`config.mk`:
```
export PLATFORM = asap7
export DESIGN_NAME = uart_rx_async
export DESIGN_NICKNAME = d
export VERILOG_FILES = /design/src/rtl/uart_pkg.sv /design/src/rtl/uart_rx_sync.sv /design/src/rtl/uart_rx_async.sv
export SDC_FILE = /design/constraint.sdc
export NUM_CORES = 1
export LEC_CHECK = 0
export BUFFER_PORTS_ARGS = -buffer_cell BUFx2_ASAP7_75t_R
export CORE_UTILIZATION = 41
export CORNER = TC
export CTS_CLUSTER_DIAMETER = 20
export CTS_CLUSTER_SIZE = 20
export DETAILED_ROUTE_END_ITERATION = 10
export SETUP_SLACK_MARGIN = 2.0
export SLEW_MARGIN = 15
export SYNTH_ARGS = -nofsm -noshare
export SYNTH_HDL_FRONTEND = slang
export SYNTH_SLANG_ARGS = --single-unit
```
`constraint.sdc`:
```
# times in ps, capacitances in fF
create_clock -name clk -period 916 [get_ports clk]
set_clock_uncertainty 5 [all_clocks]
set_input_delay 183.2 -clock clk [delete_from_list [all_inputs] [get_ports clk]]
set_output_delay 183.2 -clock clk [all_outputs]
set_load 2 [all_outputs]
```
`src/rtl/uart_pkg.sv`:
```
// uart_pkg: shared receive-state encodings and sample-point constants
package uart_pkg;
  typedef enum logic [2:0] {RX_IDLE, RX_START, RX_DATA, RX_PARITY, RX_STOP} rx_state_t;
  localparam logic [3:0] SAMP_MID = 4'd7;
  localparam logic [3:0] SAMP_END = 4'd15;
endpackage

```
`src/rtl/uart_rx_sync.sv`:
```
// uart_rx_sync: 2-flop synchronizer for rx plus falling-edge detect
module uart_rx_sync
  import uart_pkg::*;
(
  input  logic clk,
  input  logic aresetn,
  input  logic rx,
  output logic rx_s,
  output logic rx_fall
);
  logic s1;
  logic [1:0] vld;
  logic hist;
  // history only arms after a genuinely sampled high, so a line low at reset release is no edge
  always_ff @(posedge clk or negedge aresetn)
    if (!aresetn) begin
      s1   <= 1'b1;
      rx_s <= 1'b1;
      vld  <= 2'b00;
      hist <= 1'b0;
    end else begin
      s1   <= rx;
      rx_s <= s1;
      vld  <= {vld[0], 1'b1};
      hist <= vld[1] & rx_s;
    end
  assign rx_fall = hist & ~rx_s;
endmodule

```
`src/rtl/uart_rx_async.sv`:
```
// uart_rx_async: 16x-oversampled UART receiver delivering to a holding register or an RX FIFO
module uart_rx_async
  import uart_pkg::*;
#(
  parameter bit RX_FIFO = 1'b0
) (
  input  logic       clk,
  input  logic       aresetn,
  input  logic       baud_16x,
  input  logic       rx,
  input  logic       bit8,
  input  logic       parity_en,
  input  logic       odd_n_even,
  input  logic       clear_rxrdy,
  input  logic       clear_errors,
  input  logic       fifo_full,
  output logic [7:0] rx_byte,
  output logic       rxrdy,
  output logic       parity_err,
  output logic       framing_err,
  output logic       overflow,
  output logic       fifo_write_n
);
  logic rx_s, rx_fall;
  rx_state_t state;
  logic [3:0] samp_cnt, bit_cnt;
  logic [7:0] sh;
  logic par, perr_pending;
  logic last_bit, busy;
  uart_rx_sync u_sync (
    .clk     (clk),
    .aresetn (aresetn),
    .rx      (rx),
    .rx_s    (rx_s),
    .rx_fall (rx_fall)
  );
  assign last_bit = bit_cnt == (bit8 ? 4'd7 : 4'd6);
  // a clear in the same cycle as a delivery frees the slot, so the delivery wins
  assign busy = RX_FIFO ? fifo_full : (rxrdy & ~clear_rxrdy);
  always_ff @(posedge clk or negedge aresetn)
    if (!aresetn) begin
      state        <= RX_IDLE;
      samp_cnt     <= '0;
      bit_cnt      <= '0;
      sh           <= '0;
      par          <= 1'b0;
      perr_pending <= 1'b0;
      rx_byte      <= '0;
      rxrdy        <= 1'b0;
      parity_err   <= 1'b0;
      framing_err  <= 1'b0;
      overflow     <= 1'b0;
      fifo_write_n <= 1'b1;
    end else begin
      fifo_write_n <= 1'b1;
      if (clear_rxrdy) rxrdy <= 1'b0;
      if (clear_errors) {parity_err, framing_err, overflow} <= 3'b000;
      case (state)
        RX_IDLE:
          if (rx_fall) begin
            state    <= RX_START;
            samp_cnt <= '0;
          end
        RX_START:
          if (baud_16x) begin
            samp_cnt <= samp_cnt + 4'd1;
            if (samp_cnt == SAMP_MID) begin
              state        <= rx_s ? RX_IDLE : RX_DATA;
              samp_cnt     <= '0;
              bit_cnt      <= '0;
              par          <= 1'b0;
              perr_pending <= 1'b0;
            end
          end
        RX_DATA:
          if (baud_16x) begin
            samp_cnt <= samp_cnt + 4'd1;
            if (samp_cnt == SAMP_END) begin
              sh[bit_cnt[2:0]] <= rx_s;
              par              <= par ^ rx_s;
              bit_cnt          <= bit_cnt + 4'd1;
              if (last_bit) state <= parity_en ? RX_PARITY : RX_STOP;
            end
          end
        RX_PARITY:
          if (baud_16x) begin
            samp_cnt <= samp_cnt + 4'd1;
            if (samp_cnt == SAMP_END) begin
              perr_pending <= rx_s ^ par ^ odd_n_even;
              state        <= RX_STOP;
            end
          end
        RX_STOP:
          if (baud_16x) begin
            samp_cnt <= samp_cnt + 4'd1;
            if (samp_cnt == SAMP_END) begin
              state <= RX_IDLE;
              if (!rx_s) framing_err <= 1'b1;
              if (perr_pending) parity_err <= 1'b1;
              if (busy) overflow <= 1'b1;
              else begin
                rx_byte <= {bit8 & sh[7], sh[6:0]};
                if (RX_FIFO) fifo_write_n <= 1'b0;
                else rxrdy <= 1'b1;
              end
            end
          end
        default: state <= RX_IDLE;
      endcase
    end
endmodule

```
Word level (Yosys, flattened, before mapping)

Index checks and enable logic that the tools add are counted.
Widths: inputs -> output; s select.

Bitwise operators: 9
Eq/ne operators: 18
Muxes and demuxes: 55
Reductions and logical operators: 12
Magnitude comparators: 2
$add $sub $neg: 2

Operator list:

| kind                | number |
|---|---|
| $mux 3              | 11 |
| $mux 4              | 8 |
| $mux 1              | 28 |
| $ne 2x2->1 const B  | 10 |
| $pmux 3 s5          | 1 |
| $pmux 4 s3          | 1 |
| $reduce_and 10->1   | 1 |
| $reduce_and 5->1    | 2 |
| $add 4x1->4 const B | 2 |
| $bwmux 8            | 1 |
| $pmux 4 s2          | 1 |
| $reduce_and 4->1    | 2 |
| $eq 3x2->1 const B  | 2 |
| $and 1x1->1         | 4 |
| $eq 4x3->1          | 1 |
| $eq 4x3->1 const B  | 1 |
| $eq 4x4->1 const B  | 1 |
| $lt 3x4->1 const B  | 1 |
| $pmux 1 s2          | 2 |
| $reduce_bool 2->1   | 2 |
| $demux 1 s3         | 1 |
| $eq 3x1->1 const B  | 1 |
| $eq 3x3->1 const B  | 1 |
| $ge 3x1->1 const B  | 1 |
| 9 further kinds     | 12 |

Output and inout port bits: 13
Bits of input ports: 10
Register bits after elaboration: 38

Longest topological paths before layout

Gate-level depths: netlist of the first run.

Depth in word-level cells: 6
Gate-level depth with buffers: 7

By module

A second synthesis of the first run with hierarchy kept.

Cells, all modules: 210
Area total of the unflattened synthesis: 29.802 µm²

By module, submodules not included:

| module        | area an instance (µm²) | cells each | times used |
|---|---|---|---|
| uart_rx_async | 27.454                 | 199        | 1 |
| uart_rx_sync  | 2.347                  | 11         | 1 |

Least setup slack after synthesis of the first run

Ideal clock, no wire load.

Path kind: input to register
From: in baud_16x
To: reg rx_byte[0]
Slack: 551.0 ps
Data required time: 892.2 ps
Arrival time: 341.1 ps
Cell stages on the path: 5
Cells stage by stage: INVx1 OR5x1 AOI21x1 BUFx6f OA21x2

Cells in the longest elaborated chain, start to end: 1

Ends and longest elaborated chain:

| what                              | line                 | source |
|---|---|---|
| start: declaration                | uart_rx_async.sv:9   | `input logic baud_16x,` |
| $reduce_and 4->1 (no source line) | --                   |  |
| end signal: assignment            | uart_rx_async.sv:102 | `rx_byte <= {bit8 & sh[7], sh[6:0]};` |
| end: declaration                  | uart_rx_async.sv:17  | `output logic [7:0] rx_byte,` |

No other way between the ends.
A chain may end at the register's enable or synchronous reset.

Final worst setup path of the first run

From: in baud_16x
To: reg rx_byte[7]

The elaborated chain is that of the path after synthesis.

==> results of run 1 <==
==> through the flow <==
| stage | setup slack [ps] | cells | hold WS (ps) | util | power [mW] |
|---|---|---|---|---|---|
| 6_report | 535 | 328 | 39.6 | 0.486 | 0.169 |
| 5_1_grt | 529 | 328 | 40.9 | 0.486 | 0.176 |
| 4_1_cts | 537 | 328 | 40.0 | 0.486 | 0.170 |
| 3_5_place_dp | 479 | 320 | 42.4 | 0.476 | 0.144 |
| 3_3_place_gp | 479 | 320 | 42.0 | 0.476 | 0.143 |
| 2_1_floorplan | 551 | 250 | 41.6 | - | 0.132 |
==> cells by family (layout without fill, tap and decap cells) <==
kind of cell / count (synthesis) / in the layout / synth area share
XOR/XNOR: 5 / 5 / 0.0269
AND/OR/NAND/NOR: 71 / 71 / 0.224
flip-flops: 38 / 38 / 0.484
buffers and inverters: 46 / 62 / 0.0823
other: 1 / 40 / 0.00147
AO/OA/AOI/OAI: 50 / 50 / 0.182
==> state kept, by name, indices dropped and copies added (netlist names) <==
name,flops
bit_cnt,4
framing_err,1
overflow,1
par,1
parity_err,1
perr_pending,1
rx_byte,8
rxrdy,1
samp_cnt,4
sh,8
state,3
u_sync.hist,1
u_sync.rx_s,1
u_sync.s1,1
u_sync.vld,2
==> synth_stat cells (all sizes together) <==
library cell | count | area, sq um
NOR2 | 2 | 0.175
AO21 | 17 | 1.49
OAI22 | 1 | 0.146
OAI21 | 5 | 0.583
OR5 | 3 | 0.350
OR2 | 2 | 0.175
AOI221 | 1 | 0.204
OA211 | 2 | 0.233
AND2 | 7 | 0.612
AND3 | 13 | 1.14
BUF | 12 | 0.962
NAND3 | 1 | 0.160
OA22 | 1 | 0.146
INV | 34 | 1.49
NAND2 | 24 | 2.10
TIEHI | 1 | 0.0437
XNOR2 | 3 | 0.481
XOR2 | 2 | 0.321
OA21 | 8 | 0.816
AO32 | 1 | 0.117
AO22 | 1 | 0.131
DFFASRHQN | 38 | 14.4
OR3 | 3 | 0.262
AOI21 | 12 | 1.40
AOI22 | 1 | 0.146
AND4 | 12 | 1.22
OR4 | 3 | 0.306
NOR3 | 1 | 0.160
==> worst max-delay path by stage <==
stage,startpoint,to,cells past startpoint
CTS,baud_16x,rx_byte[7],6
global route,baud_16x,rx_byte[7],6
finish,baud_16x,rx_byte[7],6
floorplan,baud_16x,rx_byte[0],5
detailed placement,baud_16x,rx_byte[7],6
global placement,baud_16x,rx_byte[7],6
==> power breakdown <==
group	leakage (nW)	switching (mW)	internal, mW
registers	6.85	0.0152	0.0586
clock network	0.733	0.0172	0.0101
logic	15.1	0.0348	0.0331
==> metal layers <==
metal / track usage / vias to the layer above
M7: 0 / -
M6: 0 / 0
M5: 0.0172 / 0
M4: 0.0195 / 15
M3: 0.104 / 76
M2: 0.141 / 1087
M1: - / 770
==> worst max-delay path, cell delays in order <==
cell	delay [ps]
BUFx2	23
INVx1	21
OR5x1	62
AOI21x1	69
AND3x1	36
AO21x1	16
==> cell type report <==
type / instances / area (sq um) / share of cell area
flip-flops and latches: 38 / 14.4 / 0.418
multi-input cells: 126 / 12.9 / 0.374
well taps: 62 / 1.81 / 0.0525
tie cells: 40 / 1.75 / 0.0508
inverters: 34 / 1.49 / 0.0431
repair buffers: 20 / 1.46 / 0.0423
clock buffers: 6 / 0.539 / 0.0157
clock inverters: 2 / 0.146 / 0.00423
==> flow_metrics.py, run 1 <==
metrics = {
    "status": {
        "outcome": "complete, no violations",
    },
    "grt": {
        "grt_start_max_net_pins": 39,
        "first_pass_grt_wire_length_microns": 829,
        "grt_pass1_vias": 1827,
        "grt_usage": 0.0571,
        "grt_overflow": 0,
    },
    "final_layout": {
        "postLayoutCellArea_sq_um": 34.5,
        "synthToLayoutAreaGrowth_pct": 15.8,
        "antenna-diode-count": 0,
        "layout.cells.most_common": "TIEHIx1",
        "most-common-layout-cells": "TIEHIx1 (40), DFFASRHQNx1 (38), INVx1 (34)",
        "finish.net_count": 275,
        "fraction_of_final_layout_cells_with_drive_strength_greater_than_1": 0.199,
        "layout.filler_cells": 419,
    },
    "critical_path": {
        "worstPathMaxFanout": 15,
        "reg2reg_to": "rx_byte[7]",
        "rr_startpoint": "samp_cnt[0]",
        "timing_worst_setup_path_type": "in -> reg",
        "r2r_setup_slack_ps": 563,
        "r2r_cells": 5,
        "worst-endpoint-arrival_ps": 414,
        "timing.critical_path.from_type": "primary input",
        "endpoint_kind": "flop",
        "worstPathRequired_ps": 949,
    },
    "detailed_routing": {
        "ant_nets": 0,
        "drt-pass1-iter-count": 3,
        "m4_wirelength_microns": 35,
        "highest-signal-layer": "M5",
        "postRouteWirelength_microns": 478,
        "m2Wirelength_microns": 206,
        "first_iter_violations": 85,
        "m3WireLength_microns": 223,
        "routed_wire_length_per_instance_microns": 1.46,
        "remaining_drc_errors": 0,
        "num_vias": 1948,
        "vias_per_cell": 5.94,
    },
    "die": {
        "floorplan.rows": 31,
        "initial_utilization": 0.420,
        "die_area_sq_um": 111,
        "die_x_microns": 10.5,
        "die_h_microns": 10.5,
        "core_area_sq_um": 71.0,
        "design.portCount": 23,
    },
    "hold_path": {
        "hold_start": "u_sync.s1",
        "timing.hold.worst.class": "reg -> reg",
        "hold_path_end": "u_sync.rx_s",
        "hold-path-cell-count": 1,
    },
    "sta": {
        "layout_min_cycle_time_ps": 381,
        "setup_viol": 0,
        "grt_setup_unrepaired": "false",
        "setup_total_negative_slack_ps": 0,
        "max_clock_freq_mhz": 2630,
        "max_slew.worst_pin.slew_ps": 172,
        "slew_headroom": 0.463,
        "timing_max_transition_violations_final": 0,
        "final_clock_period_utilization_by_the_worst_path": 0.416,
        "timing.final.hold_violations": 0,
    },
    "flow_run": {
        "cap_viol_max_count": 0,
    },
    "place": {
        "gpl.final_weighted_congestion": 0.494,
        "dp_hpwl_microns": 337,
        "placedInstanceArea_sq_um": 33.8,
        "port_buffers": 20,
    },
    "clock_tree": {
        "htreeDepth": 2,
        "cts_hold_repair.buffers": 0,
        "cts.path.max_buffers": 2,
        "cts_buffers": 5,
        "tritoncts": "built",
        "cts-root-buf": "BUFx2",
        "post_cts.repair.setup_buffers": 0,
        "tritoncts_num_sinks": 38,
        "clkSlewWorstSetupHoldPaths_ps": 37,
        "worst_skew_pair.late_latency_ps": 54,
        "cts_repair_resize_count": 0,
    },
    "synthesis": {
        "syn_avg_cell_area_sq_um": 0.141,
        "seq_total_area_yosys": 0.484,
        "netlist_instances": 211,
        "synthesis.area_sq_um": 29.8,
        "synth_cell_types": 30,
        "yosys_register_bits": 38,
        "yosys_warnings": 1,
    },
    "power": {
        "power-per-cell-area_nw_per_um2": 4910,
        "cellLeakagePower_nw": 22.6,
        "ir_worst_vdd_uv": 841,
    },
}
Note: power is estimated with default switching activity, not from simulation.
==> run 2: changes to the inputs <==
--- a/config.mk
+++ b/config.mk
@@ -5,6 +5,7 @@
 export SDC_FILE = /design/constraint.sdc
 export NUM_CORES = 1
 export LEC_CHECK = 0
+export ABC_AREA = 1
 export BUFFER_PORTS_ARGS = -buffer_cell BUFx2_ASAP7_75t_R
 export CORE_UTILIZATION = 41
 export CORNER = TC
==> constraint.sdc (replaced) <==
# times in ps, capacitances in fF
create_clock -name clk -period 373 [get_ports clk]
set_clock_uncertainty 5 [all_clocks]
set_input_delay 74.6 -clock clk [delete_from_list [all_inputs] [get_ports clk]]
set_output_delay 74.6 -clock clk [all_outputs]
set_load 2 [all_outputs]
==> flow_metrics.py, run 2 <==
metrics = {
    "status": {
        "outcome": "complete, no violations",
    },
    "detailed_routing": {
        "m4_wirelength_microns": 28,
        "m3WireLength_microns": 246,
        "m2Wirelength_microns": 229,
        "remaining_drc_errors": 0,
        "num_vias": 2051,
        "drt-pass1-iter-count": 2,
        "ant_nets": 0,
        "routed_wire_length_per_instance_microns": 1.36,
        "first_iter_violations": 56,
        "vias_per_cell": 5.41,
        "postRouteWirelength_microns": 514,
    },
    "place": {
        "port_buffers": 20,
        "dp_hpwl_microns": 400,
        "placedCellCount": 371,
        "place_worst_setup_slack_ps": 67.0,
        "placedInstanceArea_sq_um": 39.6,
        "gpl.final_weighted_congestion": 0.540,
    },
    "sta": {
        "slew_headroom": 0.469,
        "max_clock_freq_mhz": 3230,
        "layout_min_cycle_time_ps": 309,
        "setup_total_negative_slack_ps": 0,
        "fin_hold_ws_ps": 9.38,
        "timing.final.hold_violations": 0,
        "max_slew.worst_pin.slew_ps": 170,
        "final_clock_period_utilization_by_the_worst_path": 0.829,
        "setup_slack_ps": 63.7,
        "timing_max_transition_violations_final": 0,
        "grt_setup_unrepaired": "false",
        "setup_viol": 0,
    },
    "grt": {
        "first_pass_grt_wire_length_microns": 881,
        "grt_usage": 0.0540,
        "grt_pass1_vias": 1947,
        "grt_start_max_net_pins": 39,
        "grt_overflow": 0,
    },
    "critical_path": {
        "critPathTopFamily": "simple AND/OR/NAND/NOR gates",
        "timing.critical_path.cells": "NAND2x2 -> NOR2x2 -> AOI21x1 -> NOR2x2 -> INVx2 -> NAND2x1 -> NAND2x2",
        "timing_worst_setup_path_type": "reg -> reg",
        "critical_path.slowest_cell": "DFFASRHQNx1",
        "cp.buffers_inverters": 1,
        "endpoint_kind": "flop",
        "worstPathMaxFanout": 9,
        "max_stage_delay_ps": 100,
        "worst-endpoint-arrival_ps": 342,
        "worstPathRequired_ps": 405,
        "timing.critical_path.from_type": "flop",
    },
    "power": {
        "sequentialPowerShare": 0.323,
        "sw_ratio": 0.471,
        "power.share.combinational": 0.523,
        "power.share.clock": 0.154,
        "ir_worst_vdd_uv": 3570,
        "power-per-cell-area_nw_per_um2": 12600,
        "cellLeakagePower_nw": 26.6,
        "switching_power_mw": 0.240,
        "power.internal_mw": 0.270,
    },
    "hold_path": {
        "timing.hold.worst.class": "in -> reg",
    },
    "clock_tree": {
        "cts-root-buf": "BUFx2",
        "cts_repair_resize_count": 0,
        "clkSlewWorstSetupHoldPaths_ps": 37,
        "cts_hold_repair.buffers": 0,
        "post_cts.repair.setup_buffers": 0,
        "htreeDepth": 2,
        "tritoncts_num_sinks": 38,
        "tritoncts": "built",
        "worst_skew_pair.late_latency_ps": 53,
        "cts_buffers": 5,
        "cts.path.max_buffers": 2,
    },
    "die": {
        "die_x_microns": 11.3,
        "die_area_sq_um": 127,
        "initial_utilization": 0.416,
        "design.portCount": 23,
        "core_area_sq_um": 84.8,
        "die_h_microns": 11.3,
        "floorplan.rows": 34,
    },
    "synthesis": {
        "syn_avg_cell_area_sq_um": 0.141,
        "synth_area_leaders": "DFFASRHQNx1 (41%), NAND3x1 (6.8%), NOR2x1 (6.4%)",
        "yosys_register_bits": 38,
        "synth_cell_types": 28,
        "synth_top_area_frac": 0.408,
        "synthFlopType": "DFFASRHQNx1",
        "netlist_instances": 251,
        "post_synth_arst_share": 1.00,
        "synthTopCellsByCount": "INVx1 (43), DFFASRHQNx1 (38), NOR2x1 (26), NAND2x1 (21), NAND3x1 (15)",
        "seq_total_area_yosys": 0.408,
        "yosys.cell_count.top_type": "INVx1",
        "synth.largest_area_cell": "DFFASRHQNx1",
        "synthesis.area_sq_um": 35.3,
        "yosys_warnings": 1,
    },
    "final_layout": {
        "layout.cells.most_common": "INVx1",
        "fraction_of_final_layout_cells_with_drive_strength_greater_than_1": 0.215,
        "layout.filler_cells": 476,
        "finish.net_count": 320,
        "reg.largest.list": "rx_byte x8, sh x8",
        "multiInputGateArea_sq_um": 17.7,
        "final_cell_count_no_fill": 379,
        "area_taken_by_flip_flops_and_latches_sq_um": 14.4,
        "most-common-layout-cells": "INVx1 (43), TIEHIx1 (40), DFFASRHQNx1 (38)",
        "synthToLayoutAreaGrowth_pct": 14.8,
        "postLayoutCellArea_sq_um": 40.5,
        "antenna-diode-count": 0,
    },
    "flow_run": {
        "cap_viol_max_count": 0,
    },
}
-- run 2: cell families (layout without fill, tap and decap cells) --
logic type      after synthesis  after routing  synth area share
simple gates                104            104             0.335
xor+xnor                      5              5            0.0227
compound gates               47             47             0.144
other cells                   1             40           0.00124
flops                        38             38             0.408
buf+inv                      56             77            0.0881
-- run 2: power by group through the flow --
stage               combinational (mW)  clock [mW]  sequential [mW]
floorplan                        0.265           0            0.150
global placement                 0.266           0            0.168
detailed placement               0.268           0            0.169
CTS                              0.268      0.0804            0.165
global route                     0.282      0.0834            0.167
finish                           0.267      0.0784            0.165
-- run 2: cell type report --
cell class                 instances  share of cell area
sequential                        38               0.356
timing repair buffer              22              0.0403
tie                               40              0.0432
inverter                          47              0.0533
clock inverter                     1             0.00180
clock buffer                       7              0.0191
tap                               68              0.0490
multi-input combinational        156               0.438
-- run 2: per-layer routing --
| metal | global-route usage | vias up | share of wire |
|---|---|---|---|
| M7 | 0 | - | 0 |
| M6 | 0 | 0 | 0 |
| M5 | 0.0134 | 0 | 0.019 |
| M4 | 0.0194 | 12 | 0.054 |
| M3 | 0.103 | 53 | 0.48 |
| M2 | 0.129 | 1126 | 0.45 |
| M1 | - | 860 | - |
-- run 2: worst paths after layout --
check	depth (start not counted)	start	slack (ps)	to
setup / recovery	7	state[2]	64	bit_cnt[0]
hold / removal	1	rx	9	u_sync.s1
setup reg to reg	7	state[2]	64	bit_cnt[0]
hold reg to reg	1	u_sync.s1	40	u_sync.rx_s
max in group asynchronous	1	aresetn	248	u_sync.s1
min in group asynchronous	1	aresetn	43	samp_cnt[1]
-- run 2: per-stage QoR --
step / util / power (mW)
floorplan: - / 0.415
global route: 0.478 / 0.533
CTS: 0.478 / 0.514
global placement: 0.468 / 0.434
finish: 0.478 / 0.510
detailed placement: 0.468 / 0.437
==> run 3: changes to the inputs <==
==> constraint.sdc (replaced) <==
# times in ps, capacitances in fF
create_clock -name clk -period 280 [get_ports clk]
set_clock_uncertainty 5 [all_clocks]
set_input_delay 56 -clock clk [delete_from_list [all_inputs] [get_ports clk]]
set_output_delay 56 -clock clk [all_outputs]
set_load 2 [all_outputs]
==> flow_metrics.py, run 3 (synthesized netlist as in run 2, its figures left out) <==
metrics = {
    "grt": {
        "grt_overflow": 0,
        "grt_usage": 0.0566,
        "grt_start_max_net_pins": 25,
        "grt_pass1_vias": 2048,
        "first_pass_grt_wire_length_microns": 922,
    },
    "critical_path": {
        "max_stage_delay_ps": 70,
        "worstSetupStartpoint": "samp_cnt[2]",
        "timing_worst_setup_path_type": "reg -> reg",
        "worstPathRequired_ps": 310,
        "cp.buffers_inverters": 3,
        "critical_path.slowest_cell": "DFFASRHQNx1",
        "critPathTopFamily": "simple AND/OR/NAND/NOR gates",
        "rr_startpoint": "samp_cnt[2]",
        "timing.critical_path.from_type": "flop",
        "worstPathMaxFanout": 6,
        "endpoint_kind": "flop",
        "timing.critical_path.mode_cell": "INVx1",
        "worst-endpoint-arrival_ps": 298,
        "timing.critical_path.cells": "INVx1 -> NAND3x2 -> INVx1 -> AOI21x1 -> NOR2x2 -> INVx2 -> NAND2x1 -> NAND2x2",
    },
    "die": {
        "initial_utilization": 0.416,
        "die_h_microns": 11.3,
        "design.portCount": 23,
        "core_area_sq_um": 84.8,
        "floorplan.rows": 34,
        "die_x_microns": 11.3,
        "die_area_sq_um": 127,
    },
    "clock_tree": {
        "htreeDepth": 2,
        "cts.path.max_buffers": 2,
        "cts_buffers": 5,
        "tritoncts": "built",
        "worst_skew_pair.late_latency_ps": 53,
        "tritoncts_num_sinks": 38,
        "clkSlewWorstSetupHoldPaths_ps": 36,
        "cts-root-buf": "BUFx2",
    },
    "sta": {
        "max_slew.worst_pin.slew_ps": 75.7,
        "timing_max_transition_violations_final": 0,
        "max_clock_freq_mhz": 3740,
        "final_clock_period_utilization_by_the_worst_path": 0.956,
        "slew_headroom": 0.763,
        "timing.final.hold_violations": 0,
        "grt_setup_unrepaired": "false",
        "setup_viol": 0,
        "setup_total_negative_slack_ps": 0,
        "setup_slack_ps": 12.4,
        "layout_min_cycle_time_ps": 268,
        "fin_hold_ws_ps": 8.82,
    },
    "final_layout": {
        "antenna-diode-count": 0,
        "synthToLayoutAreaGrowth_pct": 21.2,
        "layout.cells.most_common": "INVx1",
        "layout.filler_cells": 499,
        "fraction_of_final_layout_cells_with_drive_strength_greater_than_1": 0.275,
        "postLayoutCellArea_sq_um": 42.7,
        "finish.net_count": 345,
        "reg.largest.list": "rx_byte x8, sh x8",
        "layout.core_utilization": 0.504,
        "most-common-layout-cells": "INVx1 (43), TIEHIx1 (40), DFFASRHQNx1 (38)",
        "final_cell_count_no_fill": 403,
    },
    "detailed_routing": {
        "m2Wirelength_microns": 236,
        "num_vias": 2139,
        "first_iter_violations": 24,
        "drt-pass1-iter-count": 4,
        "m3WireLength_microns": 254,
        "vias_per_cell": 5.31,
        "routed_wire_length_per_instance_microns": 1.32,
        "ant_nets": 0,
        "postRouteWirelength_microns": 533,
        "m4_wirelength_microns": 30,
        "remaining_drc_errors": 0,
        "highest-signal-layer": "M5",
    },
    "power": {
        "ir_worst_vdd_uv": 4390,
        "power-per-cell-area_nw_per_um2": 17200,
        "report.power.total_mw": 0.735,
        "cellLeakagePower_nw": 30.0,
    },
    "hold_path": {
        "hold_start": "rx",
        "timing.hold.worst.class": "in -> reg",
    },
    "place": {
        "dp_hpwl_microns": 427,
        "placedInstanceArea_sq_um": 41.0,
        "gpl.final_weighted_congestion": 0.546,
        "placedCellCount": 387,
        "port_buffers": 20,
        "place_worst_setup_slack_ps": 2.40,
    },
    "status": {
        "outcome": "complete, no violations",
    },
    "flow_run": {
        "cap_viol_max_count": 0,
    },
}
==> run 3: cell types whose count changed in the layout (fill, tap and decap cells not counted), sizes merged <==
cell  delta
BUF     +25
INV      -1
==> run 3: final timing paths <==
kind                            endpoint  depth (start not counted)  slack, ps
max                           bit_cnt[0]                          8         12
min                            u_sync.s1                          2          9
max reg2reg                   bit_cnt[0]                          8         12
min reg2reg                u_sync.vld[1]                          1         41
max in group asynchronous          sh[5]                          3        171
min in group asynchronous    samp_cnt[1]                          2         13
==> run 3: final cells by class <==
cell class | instances | area (sq um) | share of cell area
Clock buffer | 7 | 0.773 | 0.0181
Inverter | 47 | 2.16 | 0.0505
Tap cell | 68 | 1.98 | 0.0464
Multi-Input combinational cell | 156 | 17.8 | 0.416
Sequential cell | 38 | 14.4 | 0.337
Tie cell | 40 | 1.75 | 0.0409
Timing Repair Buffer | 47 | 3.91 | 0.0914
==> run 3: per-layer routing <==
metal  vias to the layer above  global-route usage
M7                           -                   0
M5                           0              0.0154
M1                         910                   -
M6                           0                   0
M2                        1171               0.134
M3                          46               0.108
M4                          12              0.0200
==> run 3: where the power goes <==
part,switching (mW),internal [mW],leakage (nW)
clock network,0.0518,0.0481,0.955
logic,0.246,0.186,23.1
registers,0.0304,0.173,5.94
==> run 3: worst register-to-register path: cells and delay by family (launching register included) <==
kind	cells	stage delay, ps
buffers and inverters	3	67
AO/OA/AOI/OAI	1	22
AND/OR/NAND/NOR	4	87
flip-flops	1	70
==> run 3: what timing repair did <==
item                                    CTS  global route
endpoints found under the hold margin    11             0
setup buffers                             3             4
endpoints found under the setup margin    6             3
hold buffers                              2             0
pin swaps                                 0             3
gates resized for setup                   0             1
